--- config.mk ---
export PLATFORM = asap7
export DESIGN_NAME = enemy_lane_stepper
export DESIGN_NICKNAME = d
export VERILOG_FILES = /design/src/rtl/fow_pkg.sv /design/src/rtl/enemy_lane_stepper_edge_tick_sync.sv /design/src/rtl/enemy_lane_stepper.sv
export SDC_FILE = /design/constraint.sdc
export NUM_CORES = 1
export LEC_CHECK = 0
export ABC_AREA = 1
export BUFFER_PORTS_ARGS = -buffer_cell BUFx3_ASAP7_75t_R
export CORE_ASPECT_RATIO = 0.9
export CORE_MARGIN = 3
export CORE_UTILIZATION = 50
export CORNER = WC
export CTS_CLUSTER_SIZE = 16
export DETAILED_ROUTE_END_ITERATION = 8
export PLACE_DENSITY = 0.71
export SLEW_MARGIN = 10
export SYNTH_ARGS = -nofsm -noshare
export SYNTH_HDL_FRONTEND = slang
export SYNTH_SLANG_ARGS = --single-unit
--- constraint.sdc ---
# times in ps, capacitances in fF
create_clock -name clock_in -period 960 [get_ports clock_in]
set_input_delay 96 -clock clock_in [delete_from_list [all_inputs] [get_ports clock_in]]
set_output_delay 96 -clock clock_in [all_outputs]
set_load 3 [all_outputs]
--- src/rtl/fow_pkg.sv ---
// rtl/fow_pkg.sv - shared types, constants and LFSR helpers for the enemy lane logic
//
// Purpose : common definitions for the enemy car stepper and its helpers.
// Contents: enemy_state_t (2-bit FSM encoding), lane width/count,
//           LFSR width and tap mask, LFSR step and spawn-lane helpers.
package fow_pkg;

   typedef enum logic [1:0] {
      IDLE = 2'd0,
      WAIT = 2'd1,
      MOVE = 2'd2,
      HIT  = 2'd3
   } enemy_state_t;

   localparam int LANE_W    = 2;
   localparam int NUM_LANES = 3;
   localparam int LFSR_W    = 8;

   // Taps 8,6,5,4 (1-based) -> bits 7,5,4,3 of the register.
   localparam logic [LFSR_W-1:0] LFSR_TAPS = 8'hB8;

   // Fibonacci form: XOR of the tapped bits shifts in at bit 0.
   function automatic logic [LFSR_W-1:0] lfsr_step(input logic [LFSR_W-1:0] l);
      return {l[LFSR_W-2:0], ^(l & LFSR_TAPS)};
   endfunction

   // Two LFSR bits give four codes but the road has three lanes;
   // the unused code folds onto the middle lane.
   function automatic logic [LANE_W-1:0] spawn_lane(input logic [LFSR_W-1:0] l);
      logic [LANE_W-1:0] raw;
      raw = l[LANE_W-1:0];
      return (raw >= LANE_W'(NUM_LANES)) ? 2'b01 : raw;
   endfunction

endpackage

--- src/rtl/enemy_lane_stepper_edge_tick_sync.sv ---
// rtl/enemy_lane_stepper_edge_tick_sync.sv - two-flop synchroniser with rising-edge tick
//
// Purpose : brings a slow asynchronous square wave into the clock_in domain
//           and produces a one-cycle tick per rising edge of it.
// Ports   : clock_in  in  system clock
//           rst_n     in  synchronous active-low reset
//           async_in  in  asynchronous square wave
//           tick      out one-cycle pulse, high while s2=1 and s3=0
module edge_tick_sync (
   input  logic clock_in,
   input  logic rst_n,
   input  logic async_in,
   output logic tick
);

   logic s1;
   logic s2;
   logic s3;

   // s1/s2 form the metastability chain; s3 is only the history for
   // edge detection and never sees the raw asynchronous input.
   always_ff @(posedge clock_in) begin
      if (!rst_n) begin
         s1 <= 1'b0;
         s2 <= 1'b0;
         s3 <= 1'b0;
      end else begin
         s1 <= async_in;
         s2 <= s1;
         s3 <= s2;
      end
   end

   assign tick = s2 & ~s3;

endmodule

--- src/rtl/enemy_lane_stepper.sv ---
// rtl/enemy_lane_stepper.sv - moves one enemy car down a 3-lane road on slow clock ticks
//
// Purpose : synchronises the enemy clock into a step tick, spawns an enemy
//           in a pseudo-random lane, walks it down one row per tick and
//           reports collision with the player or a clean pass.
// Ports   : clock_in     in  system clock
//           rst_n        in  synchronous active-low reset
//           enemy_clk    in  slow square wave, asynchronous to clock_in
//           enable       in  game running; low returns to IDLE
//           player_lane  in  player lane 0..2 (3 never matches)
//           enemy_row    out current enemy row 0..ROWS-1
//           enemy_lane   out current enemy lane 0..2
//           enemy_active out enemy is on screen
//           collision    out one-cycle pulse on impact
//           passed       out one-cycle pulse when the enemy leaves the bottom row
module enemy_lane_stepper
   import fow_pkg::*;
#(
   parameter int                ROWS       = 16,
   parameter int                ROW_W      = 4,
   parameter int                PLAYER_ROW = 14,
   parameter int                SPAWN_GAP  = 3,
   parameter logic [LFSR_W-1:0] LFSR_SEED  = 8'hA5
) (
   input  logic              clock_in,
   input  logic              rst_n,
   input  logic              enemy_clk,
   input  logic              enable,
   input  logic [LANE_W-1:0] player_lane,
   output logic [ROW_W-1:0]  enemy_row,
   output logic [LANE_W-1:0] enemy_lane,
   output logic              enemy_active,
   output logic              collision,
   output logic              passed
);

   // Wide enough to hold SPAWN_GAP, and at least one bit for SPAWN_GAP=0.
   localparam int GAP_W = $clog2(SPAWN_GAP + 2);

   localparam logic [ROW_W-1:0] LAST_ROW   = ROW_W'(ROWS - 1);
   localparam logic [ROW_W-1:0] HIT_ROW    = ROW_W'(PLAYER_ROW);
   localparam logic [GAP_W-1:0] GAP_RELOAD = GAP_W'(SPAWN_GAP);

   logic step_tick;

   edge_tick_sync u_sync (
      .clock_in (clock_in),
      .rst_n    (rst_n),
      .async_in (enemy_clk),
      .tick     (step_tick)
   );

   enemy_state_t      state,     state_n;
   logic [ROW_W-1:0]  row_n;
   logic [LANE_W-1:0] lane_n;
   logic              active_n;
   logic              collision_n;
   logic              passed_n;
   logic [GAP_W-1:0]  gap,       gap_n;
   logic [LFSR_W-1:0] lfsr,      lfsr_n;

   always_ff @(posedge clock_in) begin
      if (!rst_n) begin
         state        <= IDLE;
         enemy_row    <= '0;
         enemy_lane   <= '0;
         enemy_active <= 1'b0;
         collision    <= 1'b0;
         passed       <= 1'b0;
         gap          <= '0;
         lfsr         <= LFSR_SEED;
      end else begin
         state        <= state_n;
         enemy_row    <= row_n;
         enemy_lane   <= lane_n;
         enemy_active <= active_n;
         collision    <= collision_n;
         passed       <= passed_n;
         gap          <= gap_n;
         lfsr         <= lfsr_n;
      end
   end

   always_comb begin
      state_n     = state;
      row_n       = enemy_row;
      lane_n      = enemy_lane;
      active_n    = enemy_active;
      collision_n = 1'b0;
      passed_n    = 1'b0;
      gap_n       = gap;
      // The LFSR free-runs on ticks regardless of state, so the lane chosen
      // at a spawn depends on how long the game has been ticking.
      lfsr_n      = step_tick ? lfsr_step(lfsr) : lfsr;

      if (!enable) begin
         state_n  = IDLE;
         row_n    = '0;
         lane_n   = '0;
         active_n = 1'b0;
         gap_n    = '0;
      end else begin
         case (state)
            IDLE: begin
               active_n = 1'b0;
               gap_n    = GAP_RELOAD;
               state_n  = WAIT;
            end
            WAIT: begin
               if (step_tick) begin
                  if (gap == '0) begin
                     row_n    = '0;
                     lane_n   = spawn_lane(lfsr);
                     active_n = 1'b1;
                     state_n  = MOVE;
                  end else begin
                     gap_n = gap - GAP_W'(1);
                  end
               end
            end
            MOVE: begin
               if (step_tick) begin
                  // Impact is checked before the exit row so that a player
                  // row on the last line still reports a collision.
                  if ((enemy_row == HIT_ROW) && (enemy_lane == player_lane)) begin
                     collision_n = 1'b1;
                     state_n     = HIT;
                  end else if (enemy_row == LAST_ROW) begin
                     passed_n = 1'b1;
                     active_n = 1'b0;
                     gap_n    = GAP_RELOAD;
                     state_n  = WAIT;
                  end else begin
                     row_n = enemy_row + ROW_W'(1);
                  end
               end
            end
            HIT: begin
               // Frozen so the crash stays on screen until the game stops.
               active_n = 1'b1;
            end
            default: begin
               state_n = IDLE;
            end
         endcase
      end
   end

endmodule

--- asap7_excerpts/config.mk ---
# From asap7/config.mk (excerpt)
# The design's config.mk overrides what is set with ?=.
export DONT_USE_CELLS          = *x1p*_ASAP7* *xp*_ASAP7*
export DONT_USE_CELLS          += SDF* ICG*
export IO_PLACER_H             ?= M4
export IO_PLACER_V             ?= M5
export PLACE_DENSITY ?= 0.60
export MIN_ROUTING_LAYER       ?= M2
export MIN_CLK_ROUTING_LAYER   ?= M4
export MAX_ROUTING_LAYER       ?= M7
--- asap7_excerpts/tech.lef ---
# From asap7/lef/asap7_tech_1x_201209.lef (excerpt)
LAYER M2
  TYPE ROUTING ;
  DIRECTION HORIZONTAL ;
  WIDTH 0.018 ;
  PITCH 0.045 0.036 ;
END M2
LAYER M3
  TYPE ROUTING ;
  DIRECTION VERTICAL ;
  PITCH 0.036 ;
  WIDTH 0.018 ;
END M3
LAYER M4
  TYPE ROUTING ;
  DIRECTION HORIZONTAL ;
  PITCH 0.048 ;
  WIDTH 0.024 ;
END M4
LAYER M5
  TYPE ROUTING ;
  DIRECTION VERTICAL ;
  PITCH 0.048 ;
  WIDTH 0.024 ;
END M5
LAYER M6
  TYPE ROUTING ;
  DIRECTION HORIZONTAL ;
  PITCH 0.064 ;
  WIDTH 0.032 ;
END M6
LAYER M7
  TYPE ROUTING ;
  DIRECTION VERTICAL ;
  PITCH 0.064 ;
  WIDTH 0.032 ;
  TYPE ROUTING ;
  DIRECTION VERTICAL ;
END M7
# From asap7/lef/asap7sc7p5t_28_R_1x_220121a.lef (excerpt)
SITE asap7sc7p5t
  CLASS CORE ;
  SIZE 0.054 BY 0.270 ;
END asap7sc7p5t
--- asap7_excerpts/setRC.tcl ---
# From asap7/setRC.tcl (excerpt)
# kohm/um and fF/um, for estimates until the routed wires are extracted.
set_layer_rc -layer M2 -resistance 4.62311E-02 -capacitance 1.84542E-01
set_layer_rc -layer M3 -resistance 3.63251E-02 -capacitance 1.53955E-01
set_layer_rc -layer M4 -resistance 2.03083E-02 -capacitance 1.89434E-01
set_layer_rc -layer M5 -resistance 1.93005E-02 -capacitance 1.71593E-01
set_layer_rc -layer M6 -resistance 1.18619E-02 -capacitance 1.76146E-01
set_layer_rc -layer M7 -resistance 1.25311E-02 -capacitance 1.47030E-01
set_wire_rc -signal -resistance 3.23151E-02 -capacitance 1.73323E-01
set_wire_rc -clock -resistance 5.13971E-02 -capacitance 1.44549E-01
--- asap7_excerpts/cells.lib ---
/* Excerpt of the cell library that the flow read, with its values unchanged. It holds, for a
   selection of cell families, the type with the most instances after synthesis (run 1). It also
   covers part of the worst setup path after layout (run 1). Some of that path's arcs have their
   delay table, with only the index points near the path's slews and loads. Where several tables fit
   an arc's edges, the slowest sets its delay; tables that set no delay on this path are left out.
   Further tables are examples, with their first few index points only. Units and nominal
   conditions, the same in each file, are given once. Everything else is left out. */
/* asap7/lib/NLDM/asap7sc7p5t_AO_RVT_SS_nldm_211120.lib.gz */
library (asap7sc7p5t_AO_RVT_SS_nldm_211120) {
  delay_model : table_lookup;
  capacitive_load_unit (1,ff);
  leakage_power_unit : "1pW";
  time_unit : "1ps";
  voltage_unit : "1V";
  input_threshold_pct_fall : 50;
  input_threshold_pct_rise : 50;
  nom_temperature : 100;
  nom_voltage : 0.63;
  output_threshold_pct_fall : 50;
  output_threshold_pct_rise : 50;
  slew_lower_threshold_pct_fall : 10;
  slew_lower_threshold_pct_rise : 10;
  slew_upper_threshold_pct_fall : 90;
  slew_upper_threshold_pct_rise : 90;
  operating_conditions (PVT_0P63V_100C) {
    process : 1;
    temperature : 100;
    voltage : 0.63;
  }
  lu_table_template (delay_template_7x7_x1) {
    variable_1 : input_net_transition;
    variable_2 : total_output_net_capacitance;
  }
  cell (AOI21x1_ASAP7_75t_R) {
    area : 0.11664;
    pin (Y) {
      direction : output;
      function : "(!A1 * !B) + (!A2 * !B)";
      max_capacitance : 23.04;
      timing () {
        related_pin : "B";
        timing_sense : negative_unate;
        timing_type : combinational;
        when : "(A1 * !A2)";
        cell_rise (delay_template_7x7_x1) {
          index_1 ("20, 40");
          index_2 ("2.88, 5.76");
          values ( \
            "33.5064, 51.896", \
            "39.7861, 58.305" \
          );
        }
      }
    }
    pin (A1) {
      direction : input;
      capacitance : 1.02945;
      rise_capacitance : 1.02081;
      fall_capacitance : 1.02945;
    }
    pin (A2) {
      direction : input;
      capacitance : 0.885352;
      rise_capacitance : 0.885352;
      fall_capacitance : 0.883103;
    }
    pin (B) {
      direction : input;
      capacitance : 1.06635;
      rise_capacitance : 1.06635;
      fall_capacitance : 1.06424;
    }
  }
}
/* asap7/lib/NLDM/asap7sc7p5t_INVBUF_RVT_SS_nldm_220122.lib.gz */
library (asap7sc7p5t_INVBUF_RVT_SS_nldm_211120) {
  lu_table_template (delay_template_7x7_x1) {
    variable_1 : input_net_transition;
    variable_2 : total_output_net_capacitance;
  }
  cell (INVx1_ASAP7_75t_R) {
    area : 0.04374;
    leakage_power () {
      value : 707.158;
    }
    pin (Y) {
      direction : output;
      function : "!A";
      max_capacitance : 46.08;
    }
    pin (A) {
      direction : input;
      capacitance : 0.578766;
      rise_capacitance : 0.578766;
      fall_capacitance : 0.578112;
    }
  }
  cell (INVx4_ASAP7_75t_R) {
    area : 0.08748;
    pin (Y) {
      direction : output;
      function : "!A";
      max_capacitance : 184.32;
      timing () {
        related_pin : "A";
        timing_sense : negative_unate;
        timing_type : combinational;
        cell_fall (delay_template_7x7_x1) {
          index_1 ("80, 160");
          index_2 ("2.88, 5.76, 11.52, 23.04");
          values ( \
            "23.169, 31.2518, 43.417, 60.9618", \
            "31.1597, 42.3885, 59.3723, 84.2743" \
          );
        }
      }
    }
    pin (A) {
      direction : input;
      capacitance : 2.17094;
      rise_capacitance : 2.17094;
      fall_capacitance : 2.16903;
    }
  }
}
/* asap7/lib/NLDM/asap7sc7p5t_OA_RVT_SS_nldm_211120.lib.gz */
library (asap7sc7p5t_OA_RVT_SS_nldm_211120) {
  power_lut_template (power_template_7x7_x1) {
    variable_1 : input_transition_time;
    variable_2 : total_output_net_capacitance;
  }
  cell (OAI21x1_ASAP7_75t_R) {
    area : 0.11664;
    leakage_power () {
      value : 1909.21;
    }
    pin (Y) {
      direction : output;
      function : "(!A1 * !A2) + (!B)";
      max_capacitance : 46.08;
      internal_power () {
        related_pin : "B";
        when : "(!A1 * A2)";
        rise_power (power_template_7x7_x1) {
          index_1 ("5, 10");
          index_2 ("0.72, 1.44");
          values ( \
            "0.260313, 0.26357", \
            "0.255686, 0.258936" \
          );
        }
      }
    }
    pin (A1) {
      direction : input;
      capacitance : 1.02824;
      rise_capacitance : 1.02824;
      fall_capacitance : 1.01848;
    }
    pin (A2) {
      direction : input;
      capacitance : 0.874367;
      rise_capacitance : 0.874367;
      fall_capacitance : 0.872499;
    }
    pin (B) {
      direction : input;
      capacitance : 1.16756;
      rise_capacitance : 1.16664;
      fall_capacitance : 1.16756;
    }
  }
}
/* asap7/lib/NLDM/asap7sc7p5t_SEQ_RVT_SS_nldm_220123.lib */
library (asap7sc7p5t_SEQ_RVT_SS_nldm_220123) {
  lu_table_template (delay_template_7x7) {
    variable_1 : input_net_transition;
    variable_2 : total_output_net_capacitance;
  }
  power_lut_template (passive_power_template_7x1) {
    variable_1 : input_transition_time;
  }
  cell (DFFHQNx1_ASAP7_75t_R) {
    area : 0.2916;
    leakage_power () {
      value : 3148.24;
    }
    pin (QN) {
      direction : output;
      function : "IQN";
      max_capacitance : 46.08;
      timing () {
        related_pin : "CLK";
        timing_sense : non_unate;
        timing_type : rising_edge;
        cell_fall (delay_template_7x7) {
          index_1 ("40, 80");
          index_2 ("2.88, 5.76");
          values ( \
            "102.591, 121.647", \
            "113.216, 132.27" \
          );
        }
      }
    }
    pin (CLK) {
      direction : input;
      capacitance : 0.446638;
      rise_capacitance : 0.446567;
      fall_capacitance : 0.446638;
      internal_power () {
        when : "(!D * !QN)";
        fall_power (passive_power_template_7x1) {
          index_1 ("5, 10");
          values ( \
            "0.451302, 0.449199" \
          );
        }
      }
    }
    pin (D) {
      direction : input;
      capacitance : 0.524726;
      rise_capacitance : 0.524726;
      fall_capacitance : 0.518657;
    }
    ff (IQN,IQNN) {
      clocked_on : "CLK";
      next_state : "!D";
    }
  }
}
/* asap7/lib/NLDM/asap7sc7p5t_SIMPLE_RVT_SS_nldm_211120.lib.gz */
library (asap7sc7p5t_SIMPLE_RVT_SS_nldm_211120) {
  lu_table_template (delay_template_7x7_x1) {
    variable_1 : input_net_transition;
    variable_2 : total_output_net_capacitance;
  }
  cell (NAND2x1_ASAP7_75t_R) {
    area : 0.08748;
    pin (Y) {
      direction : output;
      function : "(!A) + (!B)";
      max_capacitance : 46.08;
      timing () {
        related_pin : "B";
        timing_sense : negative_unate;
        timing_type : combinational;
        cell_fall (delay_template_7x7_x1) {
          index_1 ("10, 20, 40");
          index_2 ("0.72, 1.44, 2.88");
          values ( \
            "10.6959, 13.9157, 20.2713", \
            "13.6523, 17.3212, 23.6727", \
            "17.6222, 22.6604, 30.5918" \
          );
        }
      }
    }
    pin (A) {
      direction : input;
      capacitance : 0.924899;
      rise_capacitance : 0.924899;
      fall_capacitance : 0.89242;
    }
    pin (B) {
      direction : input;
      capacitance : 0.924444;
      rise_capacitance : 0.924352;
      fall_capacitance : 0.924444;
    }
  }
  cell (NOR2x1_ASAP7_75t_R) {
    area : 0.08748;
    leakage_power () {
      value : 1352.53;
    }
    pin (Y) {
      direction : output;
      function : "(!A * !B)";
      max_capacitance : 46.08;
    }
    pin (A) {
      direction : input;
      capacitance : 0.940205;
      rise_capacitance : 0.913092;
      fall_capacitance : 0.940205;
    }
    pin (B) {
      direction : input;
      capacitance : 0.955654;
      rise_capacitance : 0.955654;
      fall_capacitance : 0.953931;
    }
  }
  cell (NOR2x2_ASAP7_75t_R) {
    area : 0.1458;
    pin (Y) {
      direction : output;
      function : "(!A * !B)";
      max_capacitance : 92.16;
      timing () {
        related_pin : "A";
        timing_sense : negative_unate;
        timing_type : combinational;
        cell_rise (delay_template_7x7_x1) {
          index_1 ("20, 40, 80, 160");
          index_2 ("11.52, 23.04");
          values ( \
            "50.6176, 87.362", \
            "55.7783, 92.4394", \
            "66.0357, 102.86", \
            "81.1861, 122.579" \
          );
        }
      }
    }
    pin (A) {
      direction : input;
      capacitance : 1.81013;
      rise_capacitance : 1.75854;
      fall_capacitance : 1.81013;
    }
    pin (B) {
      direction : input;
      capacitance : 1.92722;
      rise_capacitance : 1.92722;
      fall_capacitance : 1.9247;
    }
  }
}
### Cells and area after synthesis (run 1), for the excerpt's cell types

Cells by type
* DFFHQNx1: count 25, total area 7.290 um^2
* INVx1: count 17, total area 0.744 um^2
* NOR2x1: count 16, total area 1.400 um^2
* OAI21x1: count 14, total area 1.633 um^2
* AOI21x1: count 13, total area 1.516 um^2
* NAND2x1: count 13, total area 1.137 um^2
* INVx4: count 4, total area 0.350 um^2
* NOR2x2: count 2, total area 0.292 um^2
* other types (17): count 50, total area 6.051 um^2
* total: count 154, total area 20.412 um^2

### Slew, load and delay along the final worst setup path (run 1)

Loads are pin plus wire capacitance. Wire resistance can move a delay away from a plain table lookup.

* path kind: register to register
* clock arrival at the launching flip-flop: 74.5 ps

Arc by arc
* DFFHQNx1: timing arc CLK -> QN, transitions rise -> fall, input wire delay 0.0 ps, input transition 67.6 ps, load 2.94 fF, cell delay 110.2 ps, arrival at the output 184.7 ps
* NOR2x2: timing arc A -> Y, transitions fall -> rise, input wire delay 0.2 ps, input transition 55.9 ps, load 12.89 fF, cell delay 63.6 ps, arrival at the output 248.6 ps
* INVx4: timing arc A -> Y, transitions rise -> fall, input wire delay 1.5 ps, input transition 104.2 ps, load 8.20 fF, cell delay 39.8 ps, arrival at the output 289.9 ps
* NAND2x2: timing arc A -> Y, transitions fall -> rise, input wire delay 0.4 ps, input transition 47.4 ps, load 1.52 fF, cell delay 28.9 ps, arrival at the output 319.2 ps
* NAND2x1: timing arc B -> Y, transitions rise -> fall, input wire delay 0.1 ps, input transition 29.3 ps, load 1.13 fF, cell delay 17.9 ps, arrival at the output 337.3 ps
* AOI21x1: timing arc B -> Y, transitions fall -> rise, input wire delay 0.1 ps, input transition 22.7 ps, load 5.19 fF, cell delay 49.0 ps, arrival at the output 386.3 ps
* NAND3x1: timing arc A -> Y, transitions rise -> fall, input wire delay 0.3 ps, input transition 88.2 ps, load 1.11 fF, cell delay 26.3 ps, arrival at the output 413.0 ps
* AOI21x1: timing arc A2 -> Y, transitions fall -> rise, input wire delay 0.1 ps, input transition 32.7 ps, load 0.64 fF, cell delay 20.8 ps, arrival at the output 433.8 ps

* arrival time: 433.9 ps
* required time: 1014.7 ps
* path slack: 580.8 ps

==> results of run 1 <==
==> area by class of cell <==
type                    count  area, um2
repair buffers             14      1.225
flip-flops and latches     25      7.290
fillers                   199      14.59
well taps                  42      1.225
multi-input cells         103      11.69
inverters                  24      1.283
clock buffers               4     0.6561
==> worst max-delay path, delay by kind of cell, from the launching register on <==
kind                   cells  cell delay [ps]
buffers and inverters      1               40
flip-flops                 1              110
AO/OA/AOI/OAI              2               70
AND/OR/NAND/NOR            4              137
==> metal layers <==
| metal | GRT usage, % | vias to the layer above | part of all wire (%) |
|---|---|---|---|
| M1 | - | 524 | - |
| M4 | 1.105 | 8 | 6.9 |
| M6 | 0 | 0 | 0 |
| M2 | 5.958 | 639 | 45 |
| M7 | 0 | - | 0 |
| M3 | 4.948 | 45 | 46 |
| M5 | 0.4657 | 0 | 1.6 |
==> through the flow <==
step	setup slack, ps	util [%]	hold WS [ps]	area [um2]
2_1_floorplan	616.5	-	71.70	20.41
3_3_place_gp	595.8	59.83	71.73	22.72
3_5_place_dp	590.9	59.83	73.67	22.72
4_1_cts	576.7	61.56	34.33	23.37
5_1_grt	560.8	61.56	29.73	23.37
6_report	580.8	61.56	36.42	23.37
==> worst min-delay path by stage <==
| stage | start | to | slack [ps] | cells past startpoint |
|---|---|---|---|---|
| floorplan | u_sync.s1 | u_sync.s2 | 72 | 1 |
| global placement | u_sync.s1 | u_sync.s2 | 72 | 1 |
| detailed placement | u_sync.s1 | u_sync.s2 | 74 | 1 |
| CTS | enemy_clk | u_sync.s1 | 34 | 2 |
| global route | enemy_clk | u_sync.s1 | 30 | 2 |
| finish | enemy_clk | u_sync.s1 | 36 | 2 |
==> cells by family after synthesis <==
logic type,count (synthesis)
and+or+nand+nor,50
xor gates and xnor gates,8
buffers and inverters,26
DFF,25
AOI/OAI and AO/OA,45
==> Yosys cell counts (all sizes together) <==
master	n
DFFHQN	25
INV	24
NOR2	18
NAND2	17
OAI21	14
AOI21	13
AO21	11
AND2	8
XOR2	6
NAND3	4
OA21	4
AOI211	2
BUF	2
XNOR2	2
AND4	1
AND5	1
AOI22	1
NOR3	1
==> registers in the layout (all words and copies together) (netlist names) <==
signal,count
collision,1
enemy_active,1
enemy_lane,2
enemy_row,4
gap,3
lfsr,8
passed,1
state,2
u_sync.s1,1
u_sync.s2,1
u_sync.s3,1
==> power by group through the flow <==
stage | Sequential, mW | Clock, mW | Combinational [mW]
CTS | 0.0263 | 0.0186 | 0.0103
global placement | 0.0273 | 0 | 0.0102
finish | 0.0263 | 0.0183 | 0.0102
global route | 0.0264 | 0.0193 | 0.0107
detailed placement | 0.0273 | 0 | 0.0103
floorplan | 0.0272 | 0 | 0.00916
==> results.json, run 1 <==
{
  "status": "complete, no violations",
  "drc": 0,
  "grt.total_usage_pct": 2.581,
  "clock_skew_ps": 8.535,
  "die_w_um": 12.73,
  "crit_start": "u_sync.s2",
  "cts_setup_buffers": 0,
  "start_util_pct": 53.76,
  "wl_m2_um": 144,
  "synth_area_um2": 20.41,
  "pwr_density_cell_mw_per_mm2": 2347,
  "cpMostUsedCell": "AOI21x1",
  "drive_above_1_share_pct": 31.18,
  "setup_tns_ps": 0,
  "syn_nets": 160,
  "slowest_stage": "DFFHQNx1",
  "die_area_um2": 153.6,
  "cts-resized-gates": 0,
  "rows": 21,
  "ir_drop_v": 0.0007208,
  "area_delta_synth_final_pct": 14.50,
  "overflow": 0,
  "portBuffers": 14,
  "dpl.hpwl_um": 269.1,
  "drtIter0Drc": 10,
  "p_leak_nw": 284.9,
  "setup_viol": 0,
  "cts.sinks": 25,
  "yosysSeqAreaShare_pct": 35.71,
  "pwr-share-comb_pct": 18.6,
  "placed_cells": 208,
  "numCtsBuffers": 3,
  "internal-power_mw": 0.04013,
  "synth_warnings": 1,
  "wl_per_cell_um": 1.495,
  "reg2reg_slack_ps": 581,
  "fin_nets": 177,
  "finalCriticalPeriod_ps": 379.2,
  "synth-xor-area-share_pct": 6.286,
  "p_switching_mw": 0.01443,
  "first_pass_iters": 2,
  "synth_cell_types": 25,
  "crit_chain": "NOR2x2, INVx4, NAND2x2, NAND2x1, AOI21x1, NAND3x1, AOI21x1",
  "r2r-start": "u_sync.s2",
  "crit_path_end_kind": "register",
  "fin_crit_sh_pct": 39.50,
  "drt_wl_total_um": 317,
  "cts_tree": "done",
  "cts_max_path_buffers": 2,
  "synth_cells": 154,
  "synth_top_area_cell": "DFFHQNx1",
  "critPathMaxStageDelay_ps": 110,
  "yosysTopAreaCellShare_pct": 35.71,
  "coreArea_um2": 37.97,
  "vias_per_cell": 5.736,
  "fin_cells": 212,
  "clock_latency_ps": 76,
  "ios": 15,
  "worst_slew_pin_slew_ps": 114.0,
  "drtAntennaViolNets": 0,
  "gp_congestion": 0.5099,
  "required_ps": 1015,
  "synth_comb_area_leader": "simple AND/OR/NAND/NOR gates",
  "p_total_mw": 0.05485,
  "clkPwrFrac_pct": 33.5,
  "hold_viol": 0,
  "hold_buffers": 0,
  "regToRegEndpoint": "enemy_row[0]",
  "wl_m4_um": 22,
  "syn_area_per_cell_um2": 0.1325,
  "slew_headroom_pct": 64.38,
  "grt_max_degree": 16,
  "hold_path_class": "input pin to register",
  "reg2reg_depth": 7,
  "die_h_um": 12.06,
  "cap_violations": 0,
  "layout_common_cells": "25 x DFFHQNx1, 17 x INVx1, 16 x NOR2x1",
  "synth_fa_ha_area_share_pct": 0,
  "synth-seq-cells": 25,
  "crit_end": "enemy_row[0]",
  "p_seq_share_pct": 47.9,
  "grt_pass1_vias": 1191,
  "synthSimpleGateAreaFrac_pct": 26.36,
  "ys_top_cells_by_area": "DFFHQNx1 36%, OAI21x1 8.0%, AOI21x1 7.4%",
  "clock.fmax_mhz": 2637,
  "grt_pass1_wl_um": 535,
  "final_common_cell": "DFFHQNx1",
  "wl_m3_um": 145,
  "vias": 1216,
  "root_buffer": "BUFx2",
  "n_antenna_cell": 0,
  "worst-path-max-fanout": 15,
  "maxSlewViolCount": 0,
  "clk_pin_slew_worst_paths_ps": 68,
  "synth_compound_area_share_pct": 24.64,
  "crit_type": "register to register",
  "rsz0062_at_grt": "false",
  "critPathLaunchType": "register",
  "ctsHtreeMaxLevel": 1,
  "cp.arrival_ps": 434,
  "netSwitchingFraction_pct": 26.31
}
No activity file was read; power rests on OpenSTA's default activity.
==> run 2, diff against run 1 <==
- ABC_AREA: 1 -> 0
- clock period: 960 -> 360 ps (I/O delays scaled with it)
==> results.json, run 2 <==
{
  "crit_start": "enemy_lane[0]",
  "setup_tns_ps": -88.16,
  "clock.fmax_mhz": 2604,
  "wl_m2_um": 137,
  "rows": 20,
  "synth-xor-area-share_pct": 5.280,
  "synth_commonest_cells": "25 x DFFHQNx1, 18 x NAND2x1, 17 x INVx1",
  "cp.arrival_ps": 439,
  "reg2reg_slack_ps": -24,
  "status": "finished with violations",
  "fin_cells": 229,
  "vias": 1361,
  "violations": "setup timing",
  "finalCriticalPeriod_ps": 384.0,
  "grt_pass1_wl_um": 566,
  "n_antenna_cell": 0,
  "critPathMaxStageDelay_ps": 103,
  "dpl.hpwl_um": 282.1,
  "min_to": "gap[2]",
  "worst-path-buf-inv": 0,
  "final_common_cell": "BUFx2",
  "drc": 0,
  "drt_wl_total_um": 360,
  "grt_pass1_vias": 1280,
  "worst_slew_pin_slew_ps": 126.1,
  "cts.sinks": 25,
  "wl_per_cell_um": 1.572,
  "pre_cts_ws_ps": -14.71,
  "critPathLaunchType": "register",
  "fin_nets": 196,
  "yosysTopAreaCellShare_pct": 38.82,
  "synth_top_area_cell": "DFFHQNx1",
  "synth_warnings": 1,
  "clock_latency_ps": 75,
  "drtAntennaViolNets": 0,
  "regToRegEndpoint": "enemy_active",
  "required_ps": 415,
  "r2r-start": "enemy_lane[0]",
  "cts_tree": "done",
  "vias_per_cell": 5.943,
  "drtIter0Drc": 20,
  "worst-path-max-fanout": 6,
  "die_h_um": 11.81,
  "ctsHtreeMaxLevel": 1,
  "slew_headroom_pct": 60.61,
  "synth-seq-cells": 25,
  "setup_viol": 5,
  "synthArstFlopShare_pct": 0,
  "reg2reg_depth": 5,
  "crit_path_end_kind": "register",
  "largest_reg_flops": 8,
  "fin_crit_sh_pct": 106.7,
  "gp_congestion": 0.4884,
  "rsz0062_at_grt": "true",
  "min_from": "enable",
  "yosys_most_used_dff": "DFFHQNx1",
  "hold_path_class": "input pin to register",
  "top_register": "lfsr",
  "synthSimpleGateAreaFrac_pct": 27.95,
  "timing.final.ws_setup_ps": -23.96,
  "ys_top_cells_by_area": "DFFHQNx1 39%, NAND2x1 8.4%, OA211x2 5.6%",
  "ios": 15,
  "wl_m3_um": 174,
  "nFillCells": 187,
  "grt_max_degree": 16,
  "die_w_um": 12.46,
  "drive_above_1_share_pct": 49.21,
  "hold_viol": 0,
  "start_util_pct": 54.12,
  "maxSlewViolCount": 0,
  "root_buffer": "BUFx2",
  "placed_cells": 214,
  "top_regs": "lfsr (8), enemy_row (4), gap (3)",
  "yosysSeqAreaShare_pct": 38.82,
  "p_leak_nw": 329.7,
  "crit_chain": "XNOR2x1, OR5x1, OA211x2, NAND2x1, AO33x2",
  "numCtsBuffers": 3,
  "yosysMostFrequentCell": "DFFHQNx1",
  "synth_area_um2": 18.78,
  "synth_compound_area_share_pct": 16.61,
  "first_pass_iters": 2,
  "syn_area_per_cell_um2": 0.1252,
  "cts_max_path_buffers": 2,
  "synth_cells": 150,
  "cap_violations": 0,
  "pwr_density_cell_mw_per_mm2": 5793,
  "clock_skew_ps": 7.631,
  "layout_common_cells": "28 x BUFx2, 25 x DFFHQNx1, 22 x BUFx3",
  "synth_comb_area_leader": "simple AND/OR/NAND/NOR gates",
  "hold_ws_ps": 3.296,
  "overflow": 0,
  "ir_drop_v": 0.002406,
  "whs_path_depth": 3,
  "area_delta_synth_final_pct": 27.02,
  "synth_fa_ha_area_share_pct": 0.6988,
  "portBuffers": 14,
  "crit_type": "register to register",
  "die_area_um2": 147.2,
  "crit_family": "compound AO/OA/AOI/OAI gates",
  "coreArea_um2": 34.70,
  "slowest_stage": "DFFHQNx1",
  "wl_m4_um": 45,
  "syn_nets": 156,
  "clk_pin_slew_worst_paths_ps": 68,
  "synth_cell_types": 30,
  "grt.total_usage_pct": 2.932
}
==> run 2: cell types whose count changed in the layout (fill, tap and decap cells not counted), moves of 6 or more <==
cell	before	now
AND3x1	0	8
AOI21x1	13	2
BUFx2	3	28
BUFx3	14	22
NOR2x1	16	5
OA211x2	0	9
OAI21x1	14	1
XOR2x2	6	0
==> run 2: cell families after synthesis <==
group / Yosys count
compound gates: 27
xor+xnor: 6
buf+inv: 33
simple gates: 58
flops: 25
fa+ha+maj: 1
==> run 2: per-stage QoR <==
stage / instance area (um2) / utilization, % / total power [mW]
3_3_place_gp: 21.96 / 63.28 / 0.08978
5_1_grt: 23.85 / 68.74 / 0.1415
3_5_place_dp: 21.96 / 63.28 / 0.09002
6_report: 23.85 / 68.74 / 0.1382
2_1_floorplan: 18.91 / - / 0.08712
4_1_cts: 23.15 / 66.72 / 0.1368
==> run 2: layout make-up <==
cell class | instances | area (um2) | share of cell area [%]
multi-input combinational | 92 | 9.725 | 40.77
inverter | 18 | 0.8311 | 3.484
clock buffer | 4 | 0.6561 | 2.751
sequential | 25 | 7.290 | 30.56
timing repair buffer | 50 | 4.184 | 17.54
tap | 40 | 1.166 | 4.890
==> run 2: worst max-delay path by stage <==
stage                              end  slack (ps)  cells after the start
after floorplan           enemy_row[0]         -59                      7
after global placement        state[1]          -6                      6
after detailed placement      state[1]         -15                      6
after CTS                 enemy_active         -18                      5
after global routing      enemy_active         -32                      5
final                     enemy_active         -24                      5
==> run 2: power by group <==
part	switching [mW]	leakage [nW]	internal [mW]	total [mW]
Sequential	0.00140	68.2	0.0668	0.0683
Clock	0.0200	12.7	0.0286	0.0485
Combinational	0.00941	249	0.0117	0.0214
Total	0.0308	330	0.107	0.138
==> run 2: worst reg2reg max path: cells and delay by family (launching register included) <==
kind | cells | stage delay, ps
XOR/XNOR | 1 | 39
AO/OA/AOI/OAI | 2 | 116
flip-flops | 1 | 103
AND/OR/NAND/NOR | 2 | 106
==> run 2: repair_timing <==
item	CTS	global route
endpoints found under the hold margin	7	4
hold buffers	3	1
cloned	0	0
setup buffers	4	3
resized for setup	2	15
endpoints found under the setup margin	8	10
pin swaps	7	8
==> run 2: per-layer routing <==
layer,up-vias,part of all wire (%),track usage (%)
M5,0,0.56,0.3338
M2,713,38,6.069
M3,69,48,5.729
M6,0,0,0
M7,-,0,0
M4,7,13,2.166
M1,572,-,-
==> run 3, diff against run 2 <==
- CELL_PAD_IN_SITES_DETAIL_PLACEMENT: unset -> 0
- CELL_PAD_IN_SITES_GLOBAL_PLACEMENT: unset -> 2
- CORE_UTILIZATION: 50 -> 38
- PLACE_DENSITY: 0.71 -> unset
- PLACE_DENSITY_LB_ADDON: unset -> 0.1
==> results.json, run 3 (synthesis gave the netlist of run 2 again) <==
{
  "status": "finished with violations",
  "violations": "setup timing",
  "ctsHtreeMaxLevel": 1,
  "dpl.hpwl_um": 295.4,
  "cts_tree": "done",
  "drtIter0Drc": 35,
  "die_w_um": 13.41,
  "ios": 15,
  "wl_per_cell_um": 1.589,
  "setup_viol": 6,
  "vias_per_cell": 5.593,
  "clock.fmax_mhz": 2653,
  "finalCriticalPeriod_ps": 377.0,
  "cts.sinks": 25,
  "largest_reg_flops": 8,
  "overflow": 0,
  "final_common_cell": "BUFx2",
  "slew_headroom_pct": 59.64,
  "critPathLaunchType": "register",
  "rsz0062_at_grt": "true",
  "top_register": "lfsr",
  "p_leak_nw": 315.4,
  "grt_pass1_vias": 1276,
  "top_regs": "lfsr (8), enemy_row (4), gap (3)",
  "hold_viol": 0,
  "n_antenna_cell": 0,
  "crit_type": "register to register",
  "portBuffers": 14,
  "root_buffer": "BUFx2",
  "worst-path-max-fanout": 3,
  "required_ps": 416,
  "worst_slew_pin_slew_ps": 129.1,
  "vias": 1320,
  "drt_wl_total_um": 375,
  "cts_max_path_buffers": 2,
  "timing.final.ws_setup_ps": -17.00,
  "slowest_stage": "DFFHQNx1",
  "hold_ws_ps": 23.25,
  "drc": 0,
  "pwr_density_cell_mw_per_mm2": 5310,
  "drive_above_1_share_pct": 48.42,
  "grt_max_degree": 15,
  "numCtsBuffers": 3,
  "grt_pass1_wl_um": 613,
  "clock_latency_ps": 76,
  "critPathMaxStageDelay_ps": 93,
  "cap_violations": 0,
  "grt.total_usage_pct": 2.724,
  "gp_congestion": 0.5214,
  "crit_path_end_kind": "register",
  "fin_crit_sh_pct": 104.7,
  "start_util_pct": 41.18,
  "die_area_um2": 169.9,
  "pre_cts_ws_ps": -12.17,
  "area_delta_synth_final_pct": 25.70,
  "rows": 23,
  "drtAntennaViolNets": 0,
  "cp.arrival_ps": 433,
  "ir_drop_v": 0.001898,
  "fin_nets": 197,
  "nFillCells": 266,
  "layout_common_cells": "35 x BUFx2, 25 x DFFHQNx1, 18 x NAND2x1, 18 x BUFx3, 15 x INVx1",
  "crit_chain": "OR2x2, OR5x1, BUFx2, AO21x1, OA211x2, NOR2x1",
  "hold_path_class": "input pin to register",
  "maxSlewViolCount": 0,
  "clk_pin_slew_worst_paths_ps": 69,
  "first_pass_iters": 2,
  "coreArea_um2": 45.61,
  "clock_skew_ps": 8.029,
  "die_h_um": 12.67
}
[run 3: cell count changes in the layout (fill, tap and decap cells not counted), moves of 2 or more]
cell,delta
NAND2x1,+2
NAND2x2,-2
BUFx2,+7
BUFx3,-4
BUFx6f,-2
[run 3: final timing paths]
| check | start | endpoint | slack, ps | cells past startpoint |
|---|---|---|---|---|
| setup / recovery | enemy_row[3] | state[1] | -17 | 6 |
| hold / removal | rst_n | lfsr[2] | 23 | 4 |
| setup reg to reg | enemy_row[3] | state[1] | -17 | 6 |
| hold reg to reg | u_sync.s1 | u_sync.s2 | 90 | 2 |
[run 3: timing repair]
item                                    4_1_cts  5_1_grt
resized for setup                             2        2
pin swaps                                     5        6
setup buffers                                 2        2
endpoints found under the hold margin         8        2
endpoints found under the setup margin        9       10
hold buffers                                  5        1
[run 3: power by group]
group | internal, mW | switching (mW)
clock network | 0.0159 | 0.0199
registers | 0.0668 | 0.00142
logic | 0.0116 | 0.00937
[run 3: layout make-up]
type	instances	area [um2]	area share, %
flip-flops and latches	25	7.290	30.88
repair buffers	51	4.053	17.17
inverters	18	0.8311	3.521
clock buffers	4	0.4228	1.791
well taps	46	1.341	5.683
multi-input cells	92	9.667	40.95
[run 3: per-stage QoR]
stage | power [mW] | utilization (%) | setup TNS, ps | cells | area [um2]
after floorplan | 0.08712 | - | -210.3 | 150 | 18.91
after global placement | 0.09042 | 49.01 | -18.82 | 222 | 22.35
after detailed placement | 0.09045 | 49.01 | -41.57 | 222 | 22.35
after CTS | 0.1254 | 51.12 | -61.73 | 233 | 23.31
after global routing | 0.1291 | 51.76 | -122.8 | 236 | 23.61
final | 0.1253 | 51.76 | -50.57 | 236 | 23.61
[run 3: critical path: cells and delay by family (launching register included)]
kind                   cells  cell delay [ps]
buffers and inverters      1               40
DFF                        1               93
AOI/OAI and AO/OA          2               86
and+or+nand+nor            3              139
[run 3: per-layer routing]
| metal | vias up | share of wire, % | global-route usage (%) | wire length (um) |
|---|---|---|---|---|
| M7 | - | 0 | 0 | 0 |
| M6 | 0 | 0 | 0 | 0 |
| M5 | 0 | 0.53 | 0.2814 | 2 |
| M4 | 6 | 13 | 1.978 | 48 |
| M3 | 56 | 44 | 4.806 | 165 |
| M2 | 684 | 42 | 6.237 | 157 |
| M1 | 574 | - | - | - |
